===== src/rtl/writeback_unit.sv =====
// Writeback stage: a one-entry staging register that commits results into a small
// register file one edge after acceptance, with combinational bypass and a retire counter.
module writeback_unit #(
    parameter int DATA_W   = 16,
    parameter int NUM_REGS = 4,
    parameter int REG_AW   = 2,
    parameter int CNT_W    = 16
) (
    input  logic              clk,
    input  logic              rst,
    input  logic              halt_program,
    input  logic              in_valid,
    output logic              in_ready,
    input  logic [REG_AW-1:0] in_dest,
    input  logic              in_we,
    input  logic              in_sel,
    input  logic [DATA_W-1:0] alu_result,
    input  logic [DATA_W-1:0] data_out,
    input  logic [REG_AW-1:0] rd_addr_a,
    input  logic [REG_AW-1:0] rd_addr_b,
    output logic [DATA_W-1:0] rd_data_a,
    output logic [DATA_W-1:0] rd_data_b,
    output logic [DATA_W-1:0] AC,
    output logic              fwd_valid,
    output logic [REG_AW-1:0] fwd_dest,
    output logic [DATA_W-1:0] fwd_data,
    output logic [CNT_W-1:0]  retire_count
);

    logic              s_valid_q, s_valid_d;
    logic              s_we_q, s_we_d;
    logic [REG_AW-1:0] s_dest_q, s_dest_d;
    logic [DATA_W-1:0] s_data_q, s_data_d;
    logic [CNT_W-1:0]  cnt_q, cnt_d;
    logic [DATA_W-1:0] regs_q [NUM_REGS];
    logic              accept;
    logic              commit;

    assign in_ready = !halt_program;
    assign accept   = in_valid && in_ready;
    assign commit   = s_valid_q && !halt_program;

    // NOTE: every next-state signal gets its hold value first, so no path leaves it unassigned (no latch).
    always_comb begin
        s_valid_d = s_valid_q;
        s_we_d    = s_we_q;
        s_dest_d  = s_dest_q;
        s_data_d  = s_data_q;
        cnt_d     = cnt_q;
        if (!halt_program) begin
            s_valid_d = accept;
            if (accept) begin
                s_we_d   = in_we;
                s_dest_d = in_dest;
                s_data_d = in_sel ? data_out : alu_result;
            end
        end
        if (commit) begin
            cnt_d = cnt_q + CNT_W'(1);
        end
    end

    // NOTE: the register file is architectural state that must read 0 after reset, so it is reset too.
    always_ff @(posedge clk) begin
        if (rst) begin
            s_valid_q <= 1'b0;
            s_we_q    <= 1'b0;
            s_dest_q  <= '0;
            s_data_q  <= '0;
            cnt_q     <= '0;
            for (int i = 0; i < NUM_REGS; i++) begin
                regs_q[i] <= '0;
            end
        end else begin
            s_valid_q <= s_valid_d;
            s_we_q    <= s_we_d;
            s_dest_q  <= s_dest_d;
            s_data_q  <= s_data_d;
            cnt_q     <= cnt_d;
            // A destination with no matching entry simply writes nothing but still retires.
            if (commit && s_we_q) begin
                for (int i = 0; i < NUM_REGS; i++) begin
                    if (s_dest_q == REG_AW'(i)) begin
                        regs_q[i] <= s_data_q;
                    end
                end
            end
        end
    end

    assign fwd_valid    = s_valid_q && s_we_q;
    assign fwd_dest     = s_dest_q;
    assign fwd_data     = s_data_q;
    assign AC           = regs_q[0];
    assign retire_count = cnt_q;

    always_comb begin
        rd_data_a = '0;
        rd_data_b = '0;
        for (int i = 0; i < NUM_REGS; i++) begin
            if (rd_addr_a == REG_AW'(i)) rd_data_a = regs_q[i];
            if (rd_addr_b == REG_AW'(i)) rd_data_b = regs_q[i];
        end
        if (fwd_valid && s_dest_q == rd_addr_a) rd_data_a = s_data_q;
        if (fwd_valid && s_dest_q == rd_addr_b) rd_data_b = s_data_q;
    end

endmodule


===== config.mk =====
export PLATFORM = asap7
export DESIGN_NAME = writeback_unit
export DESIGN_NICKNAME = d
export VERILOG_FILES = /design/src/rtl/writeback_unit.sv
export SDC_FILE = /design/constraint.sdc
export NUM_CORES = 1
export LEC_CHECK = 0
export BUFFER_PORTS_ARGS = -buffer_cell BUFx2_ASAP7_75t_R
export CORE_MARGIN = 1.2
export CORE_UTILIZATION = 51
export CORNER = BC
export CTS_CLUSTER_SIZE = 12
export DETAILED_ROUTE_END_ITERATION = 10
export PLACE_DENSITY = 0.8
export SYNTH_ARGS = -nofsm -noshare
export SYNTH_HDL_FRONTEND = slang
export SYNTH_SLANG_ARGS = --single-unit

===== constraint.sdc =====
# times in ps, capacitances in fF
create_clock -name clk -period 190 [get_ports clk]
set_input_delay 0 -clock clk [delete_from_list [all_inputs] [get_ports clk]]
set_output_delay 0 -clock clk [all_outputs]
set_load 1 [all_outputs]

==> impl_metrics.toml, run 1 <==
[status]
outcome = "finished, violations left"
failed_checks = "setup timing"

[routing]
wirelength_m2_um = 797
wl_m3_mm = 1.15
dr.pass1.iters = 4
routed-wl-m4_um = 374
drt_iter0_drc = 279
highest_layer = "M5"
drc = 0
viasPerCell = 7.60
wirelength_mm = 2.37
wl_per_cell_um = 2.37
vias = 7592
ant_nets = 0

[placed_design]
placed_area_um2 = 95.8
port-buffer-count = 127
gp_congestion = 0.563
hpwlAfterDp_mm = 1.61

[worst_setup_path]
cp-start-kind = "register"
critical_path.max_fanout = 7
r2r.worst_path.cells = 8
cp-end-kind = "primary output"
critPathKind = "register to primary output"
crit_arrival_ps = 211
crit-reg2reg-capture = "regs_q[2][13]$_SDFFCE_PN0P_"
cp.required_ps = 190
r2r_slack_ps = -16
r2r-start = "s_valid_q$_SDFFE_PP0N_"

[die]
dieWidth_um = 15.4
num_rows = 47
die_y_um = 15.4
pin_count = 128
dieArea_um2 = 236
initial_core_util_pct = 52.4
coreArea_um2 = 164

[sta]
tightest_slew_ps = 147
final.period_utilization_pct = 111
setup_viol = 63
rsz0062_at_grt = "yes"
fmax_mhz = 4750
hold_viol = 0
fin_tns_setup_ps = -906
worst_hold_slack_ps = 0.818
relSlewSlack_pct = 54.0
finalWorstSetupSlack_ps = -20.6
post-route-min-period_ps = 211
final.setup_skew_ps = 3.40
slew_viol_final = 0

[yosys]
synthCells = 707
ys_ff_latch = 100
synth.avg_cell_area_um2 = 0.121
async_flop_share_pct = 0
ys.warnings.count = 1
synth.cell_area_um2 = 85.9
synth-seq-area-share_pct = 34.0
yosysUniqueCellTypes = 30
synthFlopType = "DFFHQNx1"
syn_nets = 751

[clocking]
cts-root-buf = "BUFx4"
numCtsBuffers = 9
cts_tree = "done"
path_clk_slew_ps = 22
ctsLongestPathBuffers = 2
htree_levels = 3
cts.sinks = 100
clk_latency_ps = 49

[worst_hold_path]
holdPathEnd = "fwd_data[3]$_SDFFE_PP0P_"
whs_path_depth = 6
worstHoldStart = "data_out[3]"
hold_path_class = "input port to register"

[grt]
grt_usage_pct = 12.0
grt_pass1_wl_mm = 3.59
grt-ovfl-total = 0
grt_pass1_vias = 7088
grt_max_degree = 81

[power]
p_per_area_nw_per_um2 = 15300
total_leakage_power_nw = 73.3
peakVddDrop_mv = 4.52

[finish]
final_common_cell = "BUFx2"
nFillCells = 769
fin_nets = 946
diodes = 0
fin_util_pct = 64.5
syn_to_final_growth_pct = 23.0
fin_area_um2 = 106
most-common-layout-cells = "BUFx2 (180), DFFHQNx1 (99), INVx1 (89)"
drive_gt1_share_pct = 49.0

[flow_run]
maxCapViolations = 0
power by group:
part	switching, W	leakage [nW]	internal, W
Sequential	0.0000283	16.5	0.000803
Combinational	0.000147	55.5	0.000181
Clock	0.000257	1.28	0.000201
Total	0.000432	73.3	0.00118
sequential cells by signal, indices dropped and copies added, names as in the netlist:
register      flops
s_valid_q         1
retire_count     16
s_we_q            1
fwd_data         16
regs_q           64
fwd_dest          2
area by class of cell:
type / count / area (µm²) / area share, %
clock buffer: 13 / 1.53 / 1.45
clock inverter: 1 / 0.0729 / 0.0690
inverter: 90 / 3.95 / 3.74
multi-input combinational: 448 / 47.7 / 45.1
sequential: 100 / 29.2 / 27.6
tap: 94 / 2.74 / 2.60
timing repair buffer: 253 / 20.5 / 19.4
layer usage:
| metal | GRT usage, % | up-vias |
|---|---|---|
| M6 | 0 | 0 |
| M2 | 26.2 | 4071 |
| M3 | 24.7 | 638 |
| M1 | - | 2816 |
| M7 | 0 | - |
| M4 | 4.82 | 67 |
| M5 | 2.41 | 0 |
through the flow:
step / instances / power (W) / setup slack [ps]
after global routing: 999 / 0.00165 / -26.1
after CTS: 993 / 0.00160 / -19.6
final: 999 / 0.00162 / -20.6
after global placement: 890 / 0.00113 / 8.74
after floorplan: 707 / 0.00106 / 0.990
after detailed placement: 890 / 0.00113 / 7.23
logic make-up (layout without fill, tap and decap cells):
group / after synthesis / in the layout / synth area share [%]
AOI/OAI and AO/OA: 243 / 243 / 33.2
and+or+nand+nor: 200 / 200 / 21.1
buffers and inverters: 159 / 357 / 10.8
DFF: 100 / 100 / 34.0
xor gates and xnor gates: 5 / 5 / 0.934
worst max-delay path by stage:
stage                        startpoint                       endpoint  slack, ps  cells after the start
2_1_floorplan    s_valid_q$_SDFFE_PP0N_  retire_count[14]$_SDFFE_PP0P_          1                      5
3_3_place_gp     s_valid_q$_SDFFE_PP0N_  retire_count[14]$_SDFFE_PP0P_          9                      4
3_5_place_dp     s_valid_q$_SDFFE_PP0N_  retire_count[14]$_SDFFE_PP0P_          7                      4
4_1_cts        fwd_dest[1]$_SDFFE_PP0P_                  rd_data_a[14]        -20                      6
5_1_grt          s_valid_q$_SDFFE_PP0N_                   rd_data_b[5]        -26                      7
6_report       fwd_dest[1]$_SDFFE_PP0P_                   rd_data_a[4]        -21                      5
worst max-delay path: stages, from the launching register on:
cell and delay, ps:
DFFHQNx1 47, XNOR2x2 31, OR3x2 31, BUFx6f 18, OA21x2 18, BUFx3 13
synth_stat cells, types with 5 or more instances:
master / number / area share, %
XNOR2x2: 5 / 0.93
OA21x2: 67 / 8.0
OA211x2: 84 / 11
NAND2x1: 87 / 8.9
INVx1: 89 / 4.5
AOI211x1: 16 / 3.3
DFFHQNx1: 100 / 34
NOR2x1: 6 / 0.61
BUFx2: 58 / 4.9
AND3x1: 11 / 1.1
OR3x1: 73 / 7.4
OAI21x1: 33 / 4.5
AOI21x1: 34 / 4.6
BUFx3: 9 / 0.92
what timing repair did:
action,4_1_cts,5_1_grt
setup buffers,6,3
pin swaps,5,13
resized for setup,36,19
gates cloned,1,3
endpoints found under the hold margin,29,0
hold buffers,82,0
setup endpoints to repair,32,76
No activity file was read; power rests on OpenSTA's default activity.
==> run 2: changes to the inputs <==
--- a/config.mk
+++ b/config.mk
@@ -7,11 +7,12 @@
 export LEC_CHECK = 0
 export BUFFER_PORTS_ARGS = -buffer_cell BUFx2_ASAP7_75t_R
 export CORE_MARGIN = 1.2
-export CORE_UTILIZATION = 51
+export CORE_UTILIZATION = 52
 export CORNER = BC
+export CTS_BUF_LIST = BUFx4_ASAP7_75t_R
 export CTS_CLUSTER_SIZE = 12
 export DETAILED_ROUTE_END_ITERATION = 10
-export PLACE_DENSITY = 0.8
+export PLACE_DENSITY = 0.82
 export SYNTH_ARGS = -nofsm -noshare
 export SYNTH_HDL_FRONTEND = slang
 export SYNTH_SLANG_ARGS = --single-unit
==> run 2 against run 1 <==
The run still ends with setup timing unresolved. Count of clock-buffer cells in the layout fell by 4. Sequential power about the same. Utilization up 0.87 points. Fmax shrank 1.5%. Highest routed layer unchanged.
==> impl_metrics.toml, run 2 (synthesis gave the netlist of run 1 again) <==
[sta]
setup_viol = 32
worst_hold_slack_ps = 1.36
final.period_utilization_pct = 113
fmax_mhz = 4680
tightest_slew_ps = 144
hold_viol = 0
rsz0062_at_grt = "yes"
finalWorstSetupSlack_ps = -23.8
post-route-min-period_ps = 214
final.setup_skew_ps = 4.97
slew_viol_final = 0
relSlewSlack_pct = 55.1

[finish]
fin_nets = 955
drive_gt1_share_pct = 49.7
diodes = 0
most-common-layout-cells = "BUFx2 (198), DFFHQNx1 (97), INVx1 (89)"
instances_no_fill = 1010
final_common_cell = "BUFx2"
largest_register_ffs = 64
regMostFlops = "regs_q"
syn_to_final_growth_pct = 23.6

[die]
pin_count = 128
die_y_um = 15.2
coreArea_um2 = 162
dieArea_um2 = 233
dieWidth_um = 15.2
initial_core_util_pct = 52.9
num_rows = 47

[worst_hold_path]
worstHoldStart = "data_out[10]"
whs_path_depth = 6
holdPathEnd = "fwd_data[10]$_SDFFE_PP0P_"
hold_path_class = "input port to register"

[worst_setup_path]
crit_arrival_ps = 214
r2r.worst_path.cells = 5
path_cells = "XNOR2x2 > OR3x1 > BUFx6f > OA21x2 > BUFx3"
critPathKind = "register to primary output"
cp_slowest_stage_delay_ps = 49
cp-end-kind = "primary output"
cp-start-kind = "register"
crit-reg2reg-capture = "retire_count[14]$_SDFFE_PP0P_"
cp.required_ps = 190
r2r-start = "s_valid_q$_SDFFE_PP0N_"
r2r_slack_ps = 0.4
slowest_stage = "DFFHQNx2"
critical_path.max_fanout = 16

[routing]
drc = 0
viasPerCell = 7.26
dr.pass1.iters = 4
drt_iter0_drc = 229
wirelength_mm = 2.13
vias = 7331
wl_per_cell_um = 2.11
ant_nets = 0

[grt]
grt_pass1_vias = 6885
grt-ovfl-total = 0
grt_max_degree = 81
grt_pass1_wl_mm = 3.31
grt_usage_pct = 11.0

[status]
outcome = "finished, violations left"
failed_checks = "setup timing"

[power]
power_switching_w = 0.000470
clkPwrFrac_pct = 27.5
p_seq_share_pct = 52.2
total_leakage_power_nw = 72.2
p_int_w = 0.00112
comb_power_share_pct = 20.3
p_per_area_nw_per_um2 = 15000
power_w = 0.00159
switching_share_pct = 29.5
peakVddDrop_mv = 5.03

[placed_design]
detailedPlace.worstSlack_ps = 1.58
hpwlAfterDp_mm = 1.42
gp_congestion = 0.551
place_inst = 886
port-buffer-count = 127

[clocking]
ctsLongestPathBuffers = 2
numCtsBuffers = 9
path_clk_slew_ps = 24
clk_latency_ps = 51
cts.sinks = 100
cts_tree = "done"
cts-root-buf = "BUFx4"
htree_levels = 3

[flow_run]
maxCapViolations = 0
==> run 2: cell types whose count changed in the layout (fill, tap and decap cells not counted), moves of 3 or more <==
| cell | delta |
|---|---|
| BUFx3 | -9 |
| OR3x2 | -3 |
| BUFx2 | +18 |
| OR3x1 | +3 |
| INVx5 | +3 |
==> run 2: worst max path at each step <==
stage                              from                             to  slack [ps]
3_3_place_gp     s_valid_q$_SDFFE_PP0N_  retire_count[14]$_SDFFE_PP0P_           4
4_1_cts        fwd_dest[1]$_SDFFE_PP0P_                   rd_data_a[3]         -21
6_report       fwd_dest[0]$_SDFFE_PP0P_                   rd_data_a[6]         -24
2_1_floorplan    s_valid_q$_SDFFE_PP0N_  retire_count[14]$_SDFFE_PP0P_           1
5_1_grt        fwd_dest[1]$_SDFFE_PP0P_                   rd_data_a[3]         -30
3_5_place_dp     s_valid_q$_SDFFE_PP0N_  retire_count[14]$_SDFFE_PP0P_           2
==> run 2: repair_timing <==
| action | in CTS | in global routing |
|---|---|---|
| hold endpoints to repair | 28 | 0 |
| endpoints found under the setup margin | 32 | 81 |
| gates resized for setup | 41 | 10 |
| cloned | 0 | 1 |
| pin swaps | 2 | 13 |
| hold buffers | 102 | 0 |
| setup buffers | 4 | 1 |
==> run 2: critical path, delay by kind of cell (launching register included) <==
family	cells	cell delay, ps
buffers and inverters	2	30
AND/OR/NAND/NOR	1	24
XOR/XNOR	1	32
AO/OA/AOI/OAI	1	22
flip-flops	1	49
==> run 2: through the flow <==
| step | setup TNS, ps | cell area [µm²] | util [%] |
|---|---|---|---|
| after floorplan | 0 | 85.9 | - |
| after global placement | 0 | 95.4 | 58.7 |
| after detailed placement | 0 | 95.4 | 58.7 |
| after CTS | -631 | 105 | 64.9 |
| after global routing | -925 | 106 | 65.3 |
| final | -683 | 106 | 65.3 |
==> run 2: routing by layer <==
| layer | global-route usage [%] | routed length [µm] | up-vias |
|---|---|---|---|
| M2 | 23.5 | 747 | 3866 |
| M6 | 0 | 0 | 0 |
| M4 | 3.18 | 237 | 91 |
| M1 | - | - | 2834 |
| M5 | 2.69 | 63 | 0 |
| M7 | 0 | 0 | - |
| M3 | 23.5 | 1080 | 540 |
==> run 2: area by class of cell <==
class / instances / area, µm²
Fill cell: 802 / 56.3
Multi-Input combinational cell: 448 / 47.8
Sequential cell: 100 / 29.2
Timing Repair Buffer: 262 / 20.8
Inverter: 90 / 3.95
Tap cell: 94 / 2.74
Clock buffer: 9 / 0.919
Clock inverter: 7 / 0.642
==> run 2: power groups by stage <==
stage          Sequential [W]  Clock (W)  Combinational (W)
2_1_floorplan        0.000839          0           0.000219
3_3_place_gp         0.000865          0           0.000255
3_5_place_dp         0.000865          0           0.000258
4_1_cts              0.000831   0.000436           0.000318
5_1_grt              0.000833   0.000459           0.000337
6_report             0.000832   0.000439           0.000324
==> run 3: changes to the inputs <==
--- a/config.mk
+++ b/config.mk
@@ -6,10 +6,13 @@
 export NUM_CORES = 1
 export LEC_CHECK = 0
 export BUFFER_PORTS_ARGS = -buffer_cell BUFx2_ASAP7_75t_R
+export CELL_PAD_IN_SITES_DETAIL_PLACEMENT = 0
+export CELL_PAD_IN_SITES_GLOBAL_PLACEMENT = 2
 export CORE_MARGIN = 1.2
-export CORE_UTILIZATION = 52
+export CORE_UTILIZATION = 33
 export CORNER = BC
 export CTS_BUF_LIST = BUFx4_ASAP7_75t_R
+export CTS_CLUSTER_DIAMETER = 5
 export CTS_CLUSTER_SIZE = 12
 export DETAILED_ROUTE_END_ITERATION = 10
 export PLACE_DENSITY = 0.82
==> run 3 against run 2 <==
The run still ends with setup timing unresolved. Combinational power about the same. Sequential power about the same. Largest power group unchanged. Total power decreased by 0.17%. Largest cell class unchanged. Sequential share of layout area decreased by 0.28 points. Register-to-register slack improved by 5 ps. Final area increased by 0.93%.
==> impl_metrics.toml, run 3 (synthesis gave the netlist of run 1 again) <==
[worst_setup_path]
cp_slowest_stage_delay_ps = 48
cp-startpoint = "fwd_dest[1]$_SDFFE_PP0P_"
path_depth = 6
r2r.worst_path.cells = 4
crit_end = "rd_data_a[6]"
critPathTopFamily = "flip-flops"
cp.required_ps = 190
crit_arrival_ps = 213
r2r_slack_ps = 5
crit-reg2reg-capture = "regs_q[1][9]$_SDFFCE_PN0P_"
critPathBufInv = 2
critical_path.max_fanout = 16
r2r-start = "fwd_dest[0]$_SDFFE_PP0P_"
cp-end-kind = "primary output"
critPathKind = "register to primary output"
path_cells = "XNOR2x2 > NOR3x1 > BUFx6f > OR3x1 > OA21x2 > BUFx2"
cp-start-kind = "register"
slowest_stage = "DFFHQNx1"

[die]
die_y_um = 18.5
dieWidth_um = 18.5
num_rows = 59
dieArea_um2 = 343
coreArea_um2 = 255
pin_count = 128
initial_core_util_pct = 33.6

[routing]
viasPerCell = 6.71
wirelength_mm = 2.18
ant_nets = 0
drc = 0
drt_iter0_drc = 129
vias = 6987
wl_per_cell_um = 2.09
dr.pass1.iters = 4

[worst_hold_path]
hold_path_class = "input port to register"

[finish]
multiInputGateArea_um2 = 47.5
nFillCells = 1325
drive_gt1_share_pct = 49.7
fin_nets = 963
diodes = 0
most-common-layout-cells = "BUFx2 (207), DFFHQNx1 (99), INVx1 (89)"
final_common_cell = "BUFx2"
regArea_um2 = 29.2
largest_register_ffs = 64
syn_to_final_growth_pct = 24.8
regMostFlops = "regs_q"
fin_area_um2 = 107

[placed_design]
placed_area_um2 = 96.3
detailedPlace.worstSlack_ps = 6.67
port-buffer-count = 127
hpwlAfterDp_mm = 1.51
gp_congestion = 0.519

[grt]
grtUsagem3_pct = 15.4
grt_pass1_vias = 6463
grt_max_degree = 57
grtUsagem2_pct = 18.0
grt-ovfl-total = 0
grt_pass1_wl_mm = 3.39
m4_usage_pct = 2.15
grt_busiest_layer = "M2"
grt_usage_pct = 7.67

[clocking]
clk_latency_ps = 51
ctsLongestPathBuffers = 2
path_clk_slew_ps = 24
numCtsBuffers = 9
cts_tree = "done"
cts-root-buf = "BUFx4"
htree_levels = 3
cts.sinks = 100

[sta]
fmax_mhz = 4700
final.setup_skew_ps = 3.82
slew_viol_final = 0
post-route-min-period_ps = 213
fin_tns_setup_ps = -622
tightest_slew_ps = 142
rsz0062_at_grt = "yes"
final.period_utilization_pct = 112
hold_viol = 0
finalWorstSetupSlack_ps = -23.0
setup_viol = 32
relSlewSlack_pct = 55.5

[status]
failed_checks = "setup timing"
outcome = "finished, violations left"

[flow_run]
maxCapViolations = 0

[power]
p_per_area_nw_per_um2 = 14900
peakVddDrop_mv = 4.57
total_leakage_power_nw = 71.8
[run 3: per-stage QoR]
stage,hold WS [ps],total power [W],instances,utilization (%)
3_5_place_dp,22.7,0.00113,913,37.7
3_3_place_gp,22.9,0.00113,913,37.7
6_report,2.93,0.00159,1042,41.9
5_1_grt,1.84,0.00164,1042,41.9
4_1_cts,1.54,0.00159,1040,41.8
2_1_floorplan,11.1,0.00106,707,-
[run 3: area by class of cell]
type / instances / share of cell area (%)
multi-input cells: 448 / 44.4
flip-flops and latches: 100 / 27.2
repair buffers: 270 / 19.9
inverters: 90 / 3.69
well taps: 118 / 3.21
clock buffers: 9 / 0.857
clock inverters: 7 / 0.776
[run 3: timing repair]
item,4_1_cts,5_1_grt
cloned,0,0
pin swaps,12,19
hold endpoints to repair,39,0
endpoints found under the setup margin,32,49
resized for setup,33,9
setup buffers,2,2
hold buffers,109,0
[run 3: worst register-to-register path: cells and delay by family (launching register included)]
kind	cells	stage delay (ps)
AND/OR/NAND/NOR	2	83
flip-flops	1	49
buffers and inverters	1	18
AO/OA/AOI/OAI	1	23
[run 3: how the worst min path moves through the flow]
stage | from | end | slack, ps | cells past startpoint
floorplan | in_dest[0] | fwd_dest[0]$_SDFFE_PP0P_ | 11 | 1
finish | halt_program | retire_count[3]$_SDFFE_PP0P_ | 3 | 5
global route | in_we | s_we_q$_SDFFE_PP0P_ | 2 | 5
global placement | in_dest[1] | fwd_dest[1]$_SDFFE_PP0P_ | 23 | 2
CTS | data_out[14] | fwd_data[14]$_SDFFE_PP0P_ | 2 | 6
detailed placement | in_dest[1] | fwd_dest[1]$_SDFFE_PP0P_ | 23 | 2
[run 3: per-layer routing]
layer	wire [µm]	vias to the layer above
M1	-	2852
M2	935	3775
M3	1050	294
M4	142	66
M5	50	0
M6	0	0
M7	0	-
[run 3: report_power, final]
part / leakage, nW / total [W] / switching, W / internal [W]
clock network: 1.14 / 0.000437 / 0.000298 / 0.000139
registers: 16.5 / 0.000831 / 0.0000293 / 0.000802
logic: 54.2 / 0.000324 / 0.000140 / 0.000184
total: 71.8 / 0.00159 / 0.000467 / 0.00113
